**src/rtl/multicycle_ctrl.sv**
```systemverilog
// Main control FSM for the multicycle LEGv8 datapath: sequences fetch, decode, execute,
// memory and writeback, and counts retired instructions.
module multicycle_ctrl #(
  parameter int unsigned CNT_W = 32
) (
  input  logic             clk,
  input  logic             reset,
  input  logic [10:0]      op,
  input  logic             zero,
  input  logic             mem_ready,
  output logic             memread,
  output logic             memwrite,
  output logic             iord,
  output logic             irwrite,
  output logic             pcen,
  output logic             pcsrc,
  output logic             reg2loc,
  output logic             regwrite,
  output logic             memtoreg,
  output logic             alusrca,
  output logic [1:0]       alusrcb,
  output logic [1:0]       aluop,
  output logic [3:0]       state,
  output logic [CNT_W-1:0] retired,
  output logic             halted
);

  typedef enum logic [3:0] {
    StFetch  = 4'd0,
    StDecode = 4'd1,
    StMemAdr = 4'd2,
    StMemRd  = 4'd3,
    StMemWb  = 4'd4,
    StMemWr  = 4'd5,
    StExec   = 4'd6,
    StAluWb  = 4'd7,
    StBranch = 4'd8,
    StHalt   = 4'd9
  } state_e;

  state_e           state_q, state_d;
  logic [CNT_W-1:0] retired_q;
  logic             halted_q;
  logic             retire;
  logic             halt_set;
  logic             pcwrite;
  logic             pcwritecond;

  logic is_ldur, is_stur, is_rtype, is_cbz;

  assign is_ldur  = (op == 11'b11111000010);
  assign is_stur  = (op == 11'b11111000000);
  assign is_rtype = (op == 11'b10001011000) || (op == 11'b11001011000) ||
                    (op == 11'b10001010000) || (op == 11'b10101010000);
  assign is_cbz   = (op[10:3] == 8'b10110100);

  always_ff @(posedge clk) begin
    if (!reset) begin
      state_q   <= StFetch;
      retired_q <= '0;
      halted_q  <= 1'b0;
    end else begin
      state_q <= state_d;
      if (retire) begin
        retired_q <= retired_q + CNT_W'(1);
      end
      if (halt_set) begin
        halted_q <= 1'b1;
      end
    end
  end

  always_comb begin
    state_d     = state_q;
    retire      = 1'b0;
    halt_set    = 1'b0;
    pcwrite     = 1'b0;
    pcwritecond = 1'b0;
    memread     = 1'b0;
    memwrite    = 1'b0;
    iord        = 1'b0;
    irwrite     = 1'b0;
    pcsrc       = 1'b0;
    reg2loc     = 1'b0;
    regwrite    = 1'b0;
    memtoreg    = 1'b0;
    alusrca     = 1'b0;
    alusrcb     = 2'b00;
    aluop       = 2'b00;

    case (state_q)
      StFetch: begin
        memread = 1'b1;
        alusrcb = 2'b01;
        irwrite = mem_ready;
        pcwrite = mem_ready;
        if (mem_ready) begin
          state_d = StDecode;
        end
      end
      StDecode: begin
        // Branch target is computed speculatively into ALUOut here.
        alusrcb = 2'b11;
        reg2loc = is_stur || is_cbz;
        if (is_ldur || is_stur) begin
          state_d = StMemAdr;
        end else if (is_rtype) begin
          state_d = StExec;
        end else if (is_cbz) begin
          state_d = StBranch;
        end else begin
          state_d  = StHalt;
          halt_set = 1'b1;
        end
      end
      StMemAdr: begin
        alusrca = 1'b1;
        alusrcb = 2'b10;
        state_d = is_ldur ? StMemRd : StMemWr;
      end
      StMemRd: begin
        memread = 1'b1;
        iord    = 1'b1;
        if (mem_ready) begin
          state_d = StMemWb;
        end
      end
      StMemWb: begin
        regwrite = 1'b1;
        memtoreg = 1'b1;
        state_d  = StFetch;
        retire   = 1'b1;
      end
      StMemWr: begin
        memwrite = 1'b1;
        iord     = 1'b1;
        reg2loc  = 1'b1;
        if (mem_ready) begin
          state_d = StFetch;
          retire  = 1'b1;
        end
      end
      StExec: begin
        alusrca = 1'b1;
        aluop   = 2'b10;
        state_d = StAluWb;
      end
      StAluWb: begin
        regwrite = 1'b1;
        state_d  = StFetch;
        retire   = 1'b1;
      end
      StBranch: begin
        reg2loc     = 1'b1;
        alusrca     = 1'b1;
        aluop       = 2'b01;
        pcsrc       = 1'b1;
        pcwritecond = 1'b1;
        state_d     = StFetch;
        retire      = 1'b1;
      end
      StHalt: begin
        state_d = StHalt;
      end
      default: begin
        state_d = StFetch;
      end
    endcase
  end

  assign pcen    = pcwrite | (pcwritecond & zero);
  assign state   = state_q;
  assign retired = retired_q;
  assign halted  = halted_q;

endmodule

```
**config.mk**
```make
export PLATFORM = ihp-sg13g2
export DESIGN_NAME = multicycle_ctrl
export DESIGN_NICKNAME = d
export VERILOG_FILES = /design/src/rtl/multicycle_ctrl.sv
export SDC_FILE = /design/constraint.sdc
export NUM_CORES = 1
export LEC_CHECK = 0
export BUFFER_PORTS_ARGS = -buffer_cell sg13g2_buf_4
export CAP_MARGIN = 20
export CORE_MARGIN = 20
export CORE_UTILIZATION = 45
export CTS_BUF_LIST = sg13g2_buf_4
export CTS_CLUSTER_DIAMETER = 50
export DETAILED_ROUTE_END_ITERATION = 8
export GPL_TIMING_DRIVEN = 1
export PLACE_DENSITY = 0.78
export SLEW_MARGIN = 10
export SYNTH_ARGS = -nofsm -noshare
export SYNTH_HDL_FRONTEND = slang
export SYNTH_SLANG_ARGS = --single-unit
```
**constraint.sdc**
```tcl
create_clock -name clk -period 2.6 [get_ports clk]
set_clock_uncertainty 0.15 [all_clocks]
set_input_delay 0.13 -clock clk [delete_from_list [all_inputs] [get_ports clk]]
set_output_delay 0.13 -clock clk [all_outputs]
set_load 0.02 [all_outputs]
```
# [Word level (Yosys, flattened, before mapping)]
# Cells that the tools add are included.
[totals] reg_bits=37 latchBits=0 mem_bits_rw=0 romBits=0 in_bits=15 output_inout_bits=51 word_cells=63 memories=0
[classes] add_sub_neg=1 multipliers=0 n_div=0 order_cmp=0 n_eq_ne=19 shift=0 n_mux=25 bitwise_logic=2 reduce_logical=13
[op_table] operator="$eq 11x11->1 const B" count=6
[op_table] operator="$add 32x1->32 const B" count=1
[op_table] operator="$pmux 4 s7" count=1
[op_table] operator="$mux 4" count=5
[op_table] operator="$eq 4x3->1 const B" count=4
[op_table] operator="$mux 1" count=14
[op_table] operator="$eq 4x2->1 const B" count=2
[op_table] operator="$eq 4x4->1 const B" count=2
[op_table] operator="$eq 8x8->1 const B" count=1
[op_table] operator="$reduce_or 2->1" count=4
[op_table] operator="$ne 2x2->1 const B" count=3
[op_table] operator="$pmux 2 s3" count=1
[op_table] operator="$reduce_or 3->1" count=2
[op_table] operator="$logic_or 1x1->1" count=5
[op_table] operator="$eq 4x1->1 const B" count=1
[op_table] operator="$logic_not 4->1" count=1
[op_table] operator="$pmux 1 s2" count=2
[op_table] operator="$pmux 2 s2" count=1
[op_table] operator="$mux 3" count=1
[op_table] operator="$reduce_and 3->1" count=1
[op_table] operator="$and 1x1->1" count=1
[op_table] operator="$or 1x1->1" count=1

# [Longest topological paths before layout]
# Gate-level depths: netlist of the first run.
[depth] word_depth=7 mapped_depth=8 mapped_depth_nobuf=5

# [Worst setup path after synthesis of the first run]
# OpenSTA, ideal clock, no wires.
[synth_path] path_type="register to register" from="register state_q[1] (netlist: state[1])" to="register retired_q[27] (netlist: retired[27])" setup_time_ns=0.122 arrival_time_ns=1.169 t_required_ns=2.328 slack_ns=1.159 stages_incl_launch_ff=9 path_buffers=3 synth_period_minus_slack_ns=1.441 path_cell_list="dfrbpq_1 buf_8 or2_2 nor2_2 o21ai_1 buf_4 buf_8 nor2_1 mux2_1"
[synth_between] elab_chain_len=3 elab_cells_between_ends=6 cone_classes="4 x eq/ne; 1 x mux; 1 x reduce/logical"
[synth_lines] item="from (decl)" line_no="41" text="state_e state_q, state_d;"
[synth_lines] item="from (signal assigned)" line_no="59" text="state_q <= StFetch;"
[synth_lines] item="from (signal assigned)" line_no="63" text="state_q <= state_d;"
[synth_lines] item="$eq 4x4->1 / $eq 4x3->1 (equally long branches)" line_no="91" text="case (state_q)"
[synth_lines] item="$reduce_or 3->1 (no source line)"
[synth_lines] item="$pmux 1 s2 *" line_no="91"
[synth_lines] item="to (signal assigned)" line_no="65" text="retired_q <= retired_q + CNT_W'(1);"
[synth_lines] item="to (decl)" line_no="42" text="logic [CNT_W-1:0] retired_q;"
# Every way passes the cells marked *; elsewhere a longest branch is shown, timed or not.
# A chain may end at the register's enable or synchronous reset.

# [Worst setup path in the final report of the first run]
[layout_path] from="register state_q[2] (netlist: state[2])" to="register retired_q[13] (netlist: retired[13])"
# The elaborated chain is that of the path after synthesis.

==> run_results.csv, run 1 <==
group,metric,value,unit
status,outcome,"completed",
sta,period_minus_slack,1.999,ns
synthesis,ys_warn_count,1,
global_route,grt_max_degree,9,
drt,wl_metal2,4854,µm
synthesis,synthTopCellsByArea,"dfrbpq_1, o21ai_1, or3_1",
clocking,clkLatencyLatePin,0.23,ns
synthesis,synthCells,280,
final_layout,seqCellArea,1813,µm²
synthesis,ys_seq_area_share,42.89,%
place,port_buffers,65,
drt,ant_nets,0,
drt,drc,0,
clocking,htreeDepth,3,
final_layout,final_common_cell,"buf_4",
setup_path,cpMaxStageDelayCell,"o21ai_1",
drt,dr_wl_metal3,3809,µm
floorplan,num_io_pins,66,
floorplan,taps,0,
job,maxCapViolCount,0,
clocking,cts.sinks,37,
drt,drtIter0Drc,125,
final_layout,antenna_cells,0,
final_layout,drive_gt1_share,19.44,%
sta,finalSetupViolCount,0,
place,dp_hpwl,7101,µm
synthesis,synth_seq_cells,37,
place,place_area,5352,µm²
power,p_leak,0.2327,µW
power,p_per_area,278.5,nW/µm²
global_route,grt_pass1_wl,14070,µm
floorplan,num_rows,24,
setup_path,critPathBufInv,4,
sta,rsz0062_at_grt,"false",
drt,wirelength,8784,µm
global_route,antenna_found_initial,0,
synthesis,synth_area,4226,µm²
setup_path,worstPathMaxFanout,8,
sta,slew_violations,0,
sta,drv_fanout,0,
setup_path,cp.arrival,1.95,ns
sta,slew_headroom,85.90,%
drt,wl_metal4,120,µm
worst_hold_path,hold_class,"input pin to register",
sta,tns,0,ns
final_layout,most-common-layout-cells,"buf_4, dfrbpq_1, tiehi",
setup_path,cp_common_cell,"buf_1",
synthesis,synth_top_area_share,42.89,%
global_route,grt-ovfl-total,0,
synthesis,synth_cell_type_count,33,
drt,via_count,2271,
synthesis,yosysTopAreaCell,"dfrbpq_1",
drt,dr.pass1.iters,4,
floorplan,core-area,8753,µm²
setup_path,required,2.55,ns
clocking,cts_tree,"done",
floorplan,die_y,136.9,µm
setup_path,max_stage_delay,0.32,ns
final_layout,nets,410,
drt,viasPerCell,5.735,
clocking,cts_resized,0,
setup_path,crit_path_end_kind,"register",
sta,hold_viol,0,
clocking,clkSlewWorstSetupHoldPaths,0.04,ns
floorplan,die_w,136.9,µm
setup_path,path_class,"register to register",
power,ir_worst_vdd,2802,µV
place,place.gp.congestion,0.5265,
global_route,grt_pass1_vias,2256,
synthesis,synth_ff_type,"dfrbpq_1",
setup_path,crit_path_start_kind,"register",
clocking,cts_buffer_depth,2,
sta,clock.fmax,0.5003,GHz
final_layout,multi_input_area,2112,µm²
floorplan,die_area,18740,µm²
final_layout,synthToLayoutAreaGrowth,30.53,%
power,power,1536,µW
setup_path,cp_top_family,"buffers and inverters",
global_route,grtUsageTotal,6.511,%
sta,tightest_slew,0.3537,ns
clocking,cts_root_buf,"buf_4",
setup_path,cp_cell_sequence,"buf_1, nand2b_1, nor2_2, o21ai_1, buf_1, buf_1, buf_1, or3_1, a21oi_1",
final_layout,final_area,5516,µm²
sta,period_share,76.87,%
drt,drt-wirelength-per-cell,22.18,µm
synthesis,synth.avg_cell_area,15.09,µm²
final_layout,fillers,478,
clocking,cts_buffers,9,
floorplan,initial_core_util,48.28,%
layer usage:
layer	share of wire, %	GRT usage, %
Metal2	55	16.40
Metal3	43	10.37
Metal4	1.4	0
Metal5	0	0
worst paths after layout:
kind | start | slack [ns] | depth (start not counted) | end
max | state[2]$_SDFFE_PN0P_ | 0.60 | 9 | retired[13]$_SDFFE_PN0P_
max reg2reg | state[2]$_SDFFE_PN0P_ | 0.60 | 9 | retired[13]$_SDFFE_PN0P_
min | mem_ready | 0.01 | 3 | state[2]$_SDFFE_PN0P_
min reg2reg | state[3]$_SDFFE_PN0P_ | 0.14 | 1 | state[2]$_SDFFE_PN0P_
metrics by stage:
| stage | std cells | hold WS [ns] | util (%) | worst slack, ns |
|---|---|---|---|---|
| detailed placement | 383 | 0.1331 | 61.15 | 0.6555 |
| finish | 396 | 0.01460 | 63.02 | 0.6013 |
| global placement | 383 | 0.1314 | 61.15 | 0.7484 |
| CTS | 396 | 0.004876 | 63.02 | 0.6292 |
| floorplan | 316 | 0.1480 | - | 1.159 |
| global route | 396 | 0.007174 | 63.02 | 0.4559 |
cell usage after synthesis, types with 6 or more instances:
master	n
nand2_1	12
o21ai_1	36
a21oi_1	30
and2_1	7
or3_1	22
nor2_1	23
nor4_1	6
dfrbpq_1	37
nand4_1	12
inv_1	13
nand3b_1	6
nand2b_1	6
nand3_1	11
nor3_1	13
buf_1	8
state kept, by name, indices dropped and copies added (netlist names):
signal and flops:
retired 32, state 4, halted 1
worst min-delay path, cell delays in order:
cell and delay, ns:
buf_4 0.07, nor3_1 0.10, nor4_1 0.05
kinds of logic after synthesis:
group                     after synthesis  share of synthesized area [%]
muxes                                   5                          2.147
DFF                                    37                          42.89
AOI/OAI and AO/OA                      70                          15.41
buffers and inverters                  31                          6.956
and+or+nand+nor                       131                          30.70
xor gates and xnor gates                5                          1.717
other                                   1                         0.1717
where the power goes:
part	total [µW]	internal, µW	switching, µW
sequential	842	817	24.2
combinational	436	201	235
clock	259	130	128
what timing repair did:
| item | in CTS | in global routing |
|---|---|---|
| hold buffers | 1 | 0 |
| setup buffers | 0 | 0 |
| endpoints found under the hold margin | 2 | 0 |
area by class of cell:
type | instances | area share [%]
clock buffer | 9 | 2.368
clock inverter | 3 | 0.2961
inverter | 13 | 1.283
multi-input combinational | 211 | 38.29
sequential | 37 | 32.86
tie | 37 | 4.868
timing repair buffer | 86 | 20.03
Power figures use the tool's default switching activity.
==> inputs of run 2 (changes only) <==
--- a/config.mk
+++ b/config.mk
@@ -5,6 +5,7 @@
 export SDC_FILE = /design/constraint.sdc
 export NUM_CORES = 1
 export LEC_CHECK = 0
+export ABC_AREA = 1
 export BUFFER_PORTS_ARGS = -buffer_cell sg13g2_buf_4
 export CAP_MARGIN = 20
 export CORE_MARGIN = 20
@@ -13,7 +14,7 @@
 export CTS_CLUSTER_DIAMETER = 50
 export DETAILED_ROUTE_END_ITERATION = 8
 export GPL_TIMING_DRIVEN = 1
-export PLACE_DENSITY = 0.78
+export PLACE_DENSITY = 0.79
 export SLEW_MARGIN = 10
 export SYNTH_ARGS = -nofsm -noshare
 export SYNTH_HDL_FRONTEND = slang
==> constraint.sdc (replaced) <==
create_clock -name clk -period 1.9 [get_ports clk]
set_clock_uncertainty 0.15 [all_clocks]
set_input_delay 0.095 -clock clk [delete_from_list [all_inputs] [get_ports clk]]
set_output_delay 0.095 -clock clk [all_outputs]
set_load 0.02 [all_outputs]
==> run_results.csv, run 2 <==
group,metric,value,unit
worst_hold_path,holdPathStages,6,
global_route,grt_pass1_vias,1928,
synthesis,synth_area,3694,µm²
sta,drv_fanout,0,
global_route,metal4_usage,0,%
clocking,cts_setup_buffers,0,
sta,clock.fmax,0.6053,GHz
sta,tightest_slew,0.2555,ns
place,dp_hpwl,6319,µm
synthesis,synth_seq_cells,37,
sta,period_minus_slack,1.652,ns
global_route,antenna_found_initial,0,
clocking,holdBufCountCts,3,
power,p_per_area,428.9,nW/µm²
final_layout,drive_gt1_share,23.04,%
global_route,grt_pass1_wl,11970,µm
global_route,metal2_usage,17.53,%
synthesis,synth_ff_type,"dfrbpq_1",
floorplan,taps,0,
setup_path,required,1.86,ns
power,ir_worst_vdd,6837,µV
status,outcome,"completed",
synthesis,synthTopCellsByArea,"dfrbpq_1, nor2_1, nand2_1",
global_route,grtUsageTotal,6.229,%
drt,drt-wirelength-per-cell,19.79,µm
final_layout,multi_input_area,1635,µm²
global_route,top_usage_layer,"Metal2",
drt,dr.pass1.iters,4,
sta,hold_viol,0,
floorplan,die_y,130.6,µm
synthesis,synthCells,266,
job,maxCapViolCount,0,
clocking,cts_root_buf,"buf_4",
power,p_int,1591,µW
drt,viasPerCell,4.958,
floorplan,core-area,7845,µm²
final_layout,seqCellArea,1813,µm²
synthesis,synth_most_common_cell,"nor2_1",
final_layout,nets,396,
clocking,clkSlewWorstSetupHoldPaths,0.04,ns
power,p_sw_share,27.09,%
floorplan,die_area,17060,µm²
drt,ant_nets,0,
synthesis,synth_common_cells,"nor2_1, nand2_1, dfrbpq_1, inv_1, nor3_1",
drt,via_count,1894,
synthesis,synth_cell_type_count,24,
sta,rsz0062_at_grt,"false",
setup_path,worstPathMaxFanout,5,
worst_hold_path,hold_class,"input pin to register",
drt,drtIter0Drc,55,
setup_path,crit_path_start_kind,"register",
power,clockPowerShare,16.1,%
drt,wirelength,7559,µm
clocking,cts_tree,"done",
setup_path,reg2regPathDepth,11,
place,port_buffers,65,
power,seq_power_share,53.8,%
sta,tns,0,ns
global_route,grt-ovfl-total,0,
floorplan,die_w,130.6,µm
sta,period_share,86.95,%
synthesis,ys_seq_area_share,49.07,%
final_layout,fillers,408,
power,switching_power,591.1,µW
clocking,cts.sinks,37,
clocking,cts_resized,0,
final_layout,final_common_cell,"buf_4",
synthesis,yosysTopAreaCell,"dfrbpq_1",
power,p_leak,0.2033,µW
floorplan,num_rows,23,
clocking,cts_buffers,9,
sta,slew_violations,0,
sta,slew_headroom,89.81,%
clocking,htreeDepth,3,
power,p_comb_share,30.1,%
global_route,grt_max_degree,9,
sta,finalSetupViolCount,0,
floorplan,initial_core_util,47.09,%
global_route,gr-usage-metal3,8.585,%
final_layout,most-common-layout-cells,"buf_4, nor2_1, nand2_1",
final_layout,largest_reg_flops,32,
final_layout,synthToLayoutAreaGrowth,37.72,%
setup_path,crit_path_end_kind,"register",
setup_path,path_class,"register to register",
clocking,clkLatencyLatePin,0.23,ns
clocking,cts_buffer_depth,2,
final_layout,antenna_cells,0,
place,place.gp.congestion,0.5091,
final_layout,final_area,5088,µm²
place,place_area,4892,µm²
synthesis,synth.avg_cell_area,13.89,µm²
synthesis,ys_warn_count,1,
setup_path,cp.arrival,1.61,ns
floorplan,num_io_pins,66,
synthesis,synth_top_area_share,49.07,%
drt,drc,0,
==> run 2: cell count changes after synthesis, moves of 11 or more <==
cell | previous run | this run
o21ai_1 | 36 | 7
nand2_1 | 12 | 39
or3_1 | 22 | 0
inv_1 | 13 | 34
nor2_1 | 23 | 40
nor3_1 | 13 | 29
a21oi_1 | 30 | 16
nand4_1 | 12 | 0
nor2b_1 | 2 | 13
==> run 2: worst max-delay path, cell delays in order (launching register included) <==
cell	delay [ns]
dfrbpq_1	0.24
inv_4	0.05
nor2_1	0.15
nand3_1	0.14
nand3_1	0.13
buf_1	0.15
nand2_1	0.08
nor2b_1	0.11
nand2_1	0.09
nor2b_1	0.10
o21ai_1	0.08
nor2b_1	0.05
==> run 2: final cells by class <==
| class | count | share of cell area, % |
|---|---|---|
| repair buffers | 73 | 20.22 |
| flip-flops and latches | 37 | 35.63 |
| clock inverters | 3 | 0.3210 |
| tie cells | 37 | 5.278 |
| multi-input cells | 188 | 32.13 |
| inverters | 35 | 3.852 |
| clock buffers | 9 | 2.568 |
==> run 2: final timing paths <==
path	from	endpoint	slack, ns
max reg2reg	state[2]$_SDFFE_PN0P_	retired[5]$_SDFFE_PN0P_	0.25
min reg2reg	halted$_SDFFE_PN0P_	halted$_SDFFE_PN0P_	0.15
min	op[2]	state[2]$_SDFFE_PN0P_	0.05
max	state[2]$_SDFFE_PN0P_	retired[5]$_SDFFE_PN0P_	0.25
==> run 2: stage by stage <==
| step | hold slack (ns) | util (%) | std cells | total power, µW | setup slack [ns] |
|---|---|---|---|---|---|
| detailed placement | 0.1169 | 62.35 | 367 | 1842 | 0.2602 |
| global route | 0.06188 | 64.85 | 382 | 2281 | 0.04487 |
| floorplan | 0.1037 | - | 302 | 1542 | 0.4099 |
| finish | 0.04643 | 64.85 | 382 | 2182 | 0.2479 |
| global placement | 0.1161 | 62.35 | 367 | 1829 | 0.2929 |
| CTS | 0.03748 | 64.85 | 382 | 2198 | 0.2432 |
==> run 2: kinds of logic (layout without fill, tap and decap cells) <==
kind of cell,after synthesis,count (layout),share of synthesized area [%]
other,1,37,0.1965
AOI/OAI and AO/OA,24,24,5.992
buffers and inverters,40,120,6.483
xor gates and xnor gates,1,1,0.3929
DFF,37,37,49.07
and+or+nand+nor,163,163,37.87
==> run 2: layer usage <==
metal	part of all wire (%)	routed length, µm
Metal2	62	4684
Metal3	38	2850
Metal4	0.32	24
Metal5	0	0
==> run 2: power by group through the flow <==
stage | clock [µW] | sequential (µW) | combinational [µW]
5_1_grt | 388 | 1180 | 715
3_5_place_dp | 0 | 1180 | 657
2_1_floorplan | 0 | 1200 | 340
6_report | 351 | 1170 | 657
4_1_cts | 362 | 1170 | 663
3_3_place_gp | 0 | 1180 | 646
==> inputs of run 3 (changes only) <==
--- a/config.mk
+++ b/config.mk
@@ -8,7 +8,6 @@
 export ABC_AREA = 1
 export BUFFER_PORTS_ARGS = -buffer_cell sg13g2_buf_4
 export CAP_MARGIN = 20
-export CORE_MARGIN = 20
 export CORE_UTILIZATION = 45
 export CTS_BUF_LIST = sg13g2_buf_4
 export CTS_CLUSTER_DIAMETER = 50
@@ -19,3 +18,4 @@
 export SYNTH_ARGS = -nofsm -noshare
 export SYNTH_HDL_FRONTEND = slang
 export SYNTH_SLANG_ARGS = --single-unit
+export TNS_END_PERCENT = 50
==> run_results.csv, run 3 (same netlist as run 2, synthesis figures left out) <==
group,metric,value,unit
setup_path,crit_path_end_kind,"register",
status,outcome,"completed",
power,ir_worst_vdd,3082,µV
final_layout,fillers,432,
setup_path,crit_path_start_kind,"register",
clocking,cts_buffers,9,
clocking,clkSlewWorstSetupHoldPaths,0.04,ns
floorplan,die_area,15780,µm²
sta,period_share,87.11,%
setup_path,path_class,"register to register",
global_route,grt_pass1_vias,1941,
setup_path,max_stage_delay,0.25,ns
sta,finalSetupViolCount,0,
sta,tightest_slew,0.2624,ns
final_layout,drive_gt1_share,23.04,%
final_layout,largest_reg_flops,32,
clocking,cts_buffer_depth,2,
setup_path,required,1.86,ns
clocking,cts_resized,0,
drt,dr.pass1.iters,4,
sta,hold_viol,0,
drt,viasPerCell,5.147,
clocking,cts_root_buf,"buf_4",
final_layout,nets,396,
setup_path,cp.arrival,1.61,ns
sta,slew_violations,0,
clocking,htreeDepth,3,
floorplan,initial_core_util,47.09,%
floorplan,die_y,125.6,µm
setup_path,cp_cell_sequence,"nor2_2, nand3_1, nand3_1, nand3_1, nor3_2, nand2_2, nand2_1, nor2b_2",
worst_hold_path,hold_class,"input pin to register",
drt,drtIter0Drc,79,
drt,via_count,1966,
clocking,clkLatencyLatePin,0.22,ns
drt,wirelength,7284,µm
sta,drv_fanout,0,
place,place.gp.congestion,0.4686,
global_route,grt_pass1_wl,11740,µm
floorplan,taps,0,
sta,period_minus_slack,1.655,ns
drt,ant_nets,0,
final_layout,antenna_cells,0,
global_route,grtUsageTotal,6.651,%
power,p_per_area,428.8,nW/µm²
clocking,cts_tree,"done",
sta,clock.fmax,0.6042,GHz
global_route,antenna_found_initial,0,
sta,rsz0062_at_grt,"false",
floorplan,die_w,125.6,µm
setup_path,worstPathMaxFanout,8,
setup_path,cpMaxStageDelayCell,"dfrbpq_1",
setup_path,cp_common_cell,"nand3_1",
global_route,grt_max_degree,9,
place,place_area,4892,µm²
drt,drc,0,
drt,drt-wirelength-per-cell,19.07,µm
power,p_leak,0.2005,µW
job,maxCapViolCount,0,
floorplan,num_rows,23,
final_layout,synthToLayoutAreaGrowth,37.72,%
clocking,cts.sinks,37,
sta,slew_headroom,89.54,%
place,port_buffers,65,
global_route,grt-ovfl-total,0,
final_layout,final_area,5088,µm²
sta,tns,0,ns
floorplan,core-area,7845,µm²
final_layout,final_common_cell,"buf_4",
clocking,cts_setup_buffers,0,
floorplan,num_io_pins,66,
final_layout,most-common-layout-cells,"buf_4, nor2_1, nand2_1",
place,dp_hpwl,6147,µm
## run 3: cell counts in the layout (fill, tap and decap cells not counted)
No cell type changed its count.
## run 3: timing repair
item                                    CTS  global route
hold buffers                              3             0
endpoints found under the hold margin     4             0
endpoints found under the setup margin    0             0
## run 3: path summary, 6_finish.rpt
| path | slack (ns) | from | end | depth (start not counted) |
|---|---|---|---|---|
| setup / recovery | 0.24 | state[0]$_SDFFE_PN0P_ | retired[16]$_SDFFE_PN0P_ | 8 |
| hold reg to reg | 0.15 | halted$_SDFFE_PN0P_ | halted$_SDFFE_PN0P_ | 2 |
| hold / removal | 0.05 | op[2] | state[2]$_SDFFE_PN0P_ | 6 |
| setup reg to reg | 0.24 | state[0]$_SDFFE_PN0P_ | retired[16]$_SDFFE_PN0P_ | 8 |
## run 3: metrics by stage
stage / instances / util [%] / hold WS [ns] / setup slack, ns / power, µW
finish: 382 / 64.85 / 0.05326 / 0.2449 / 2182
global route: 382 / 64.85 / 0.07318 / 0.04791 / 2297
CTS: 382 / 64.85 / 0.03869 / 0.2644 / 2196
detailed placement: 367 / 62.35 / 0.1249 / 0.2793 / 1838
global placement: 367 / 62.35 / 0.1254 / 0.3215 / 1837
floorplan: 302 / - / 0.1037 / 0.4099 / 1542
## run 3: critical path: cells and delay by family, from the launching register on
| kind | cells | cell delay [ns] |
|---|---|---|
| flip-flops | 1 | 0.25 |
| AND/OR/NAND/NOR | 8 | 1.14 |
## run 3: final cells by class
| cell class | instances | area (µm²) | area share, % |
|---|---|---|---|
| Sequential cell | 37 | 1813 | 35.63 |
| Multi-Input combinational cell | 188 | 1635 | 32.13 |
| Timing Repair Buffer | 73 | 1029 | 20.22 |
| Tie cell | 37 | 268.5 | 5.278 |
| Inverter | 35 | 196.0 | 3.852 |
| Clock buffer | 9 | 130.6 | 2.568 |
| Clock inverter | 3 | 16.33 | 0.3210 |
## run 3: power by group
| group | internal (µW) | switching [µW] | total [µW] |
|---|---|---|---|
| combinational | 288 | 369 | 658 |
| sequential | 1120 | 44.5 | 1170 |
| clock | 178 | 177 | 355 |
| total | 1590 | 591 | 2180 |
## run 3: metal layers
metal | track usage [%] | wire [µm] | vias to the layer above
Metal1 | - | - | 1077
Metal4 | 0 | 122 | 0
Metal5 | 0 | 0 | -
Metal3 | 9.619 | 2845 | 31
Metal2 | 18.05 | 4317 | 858
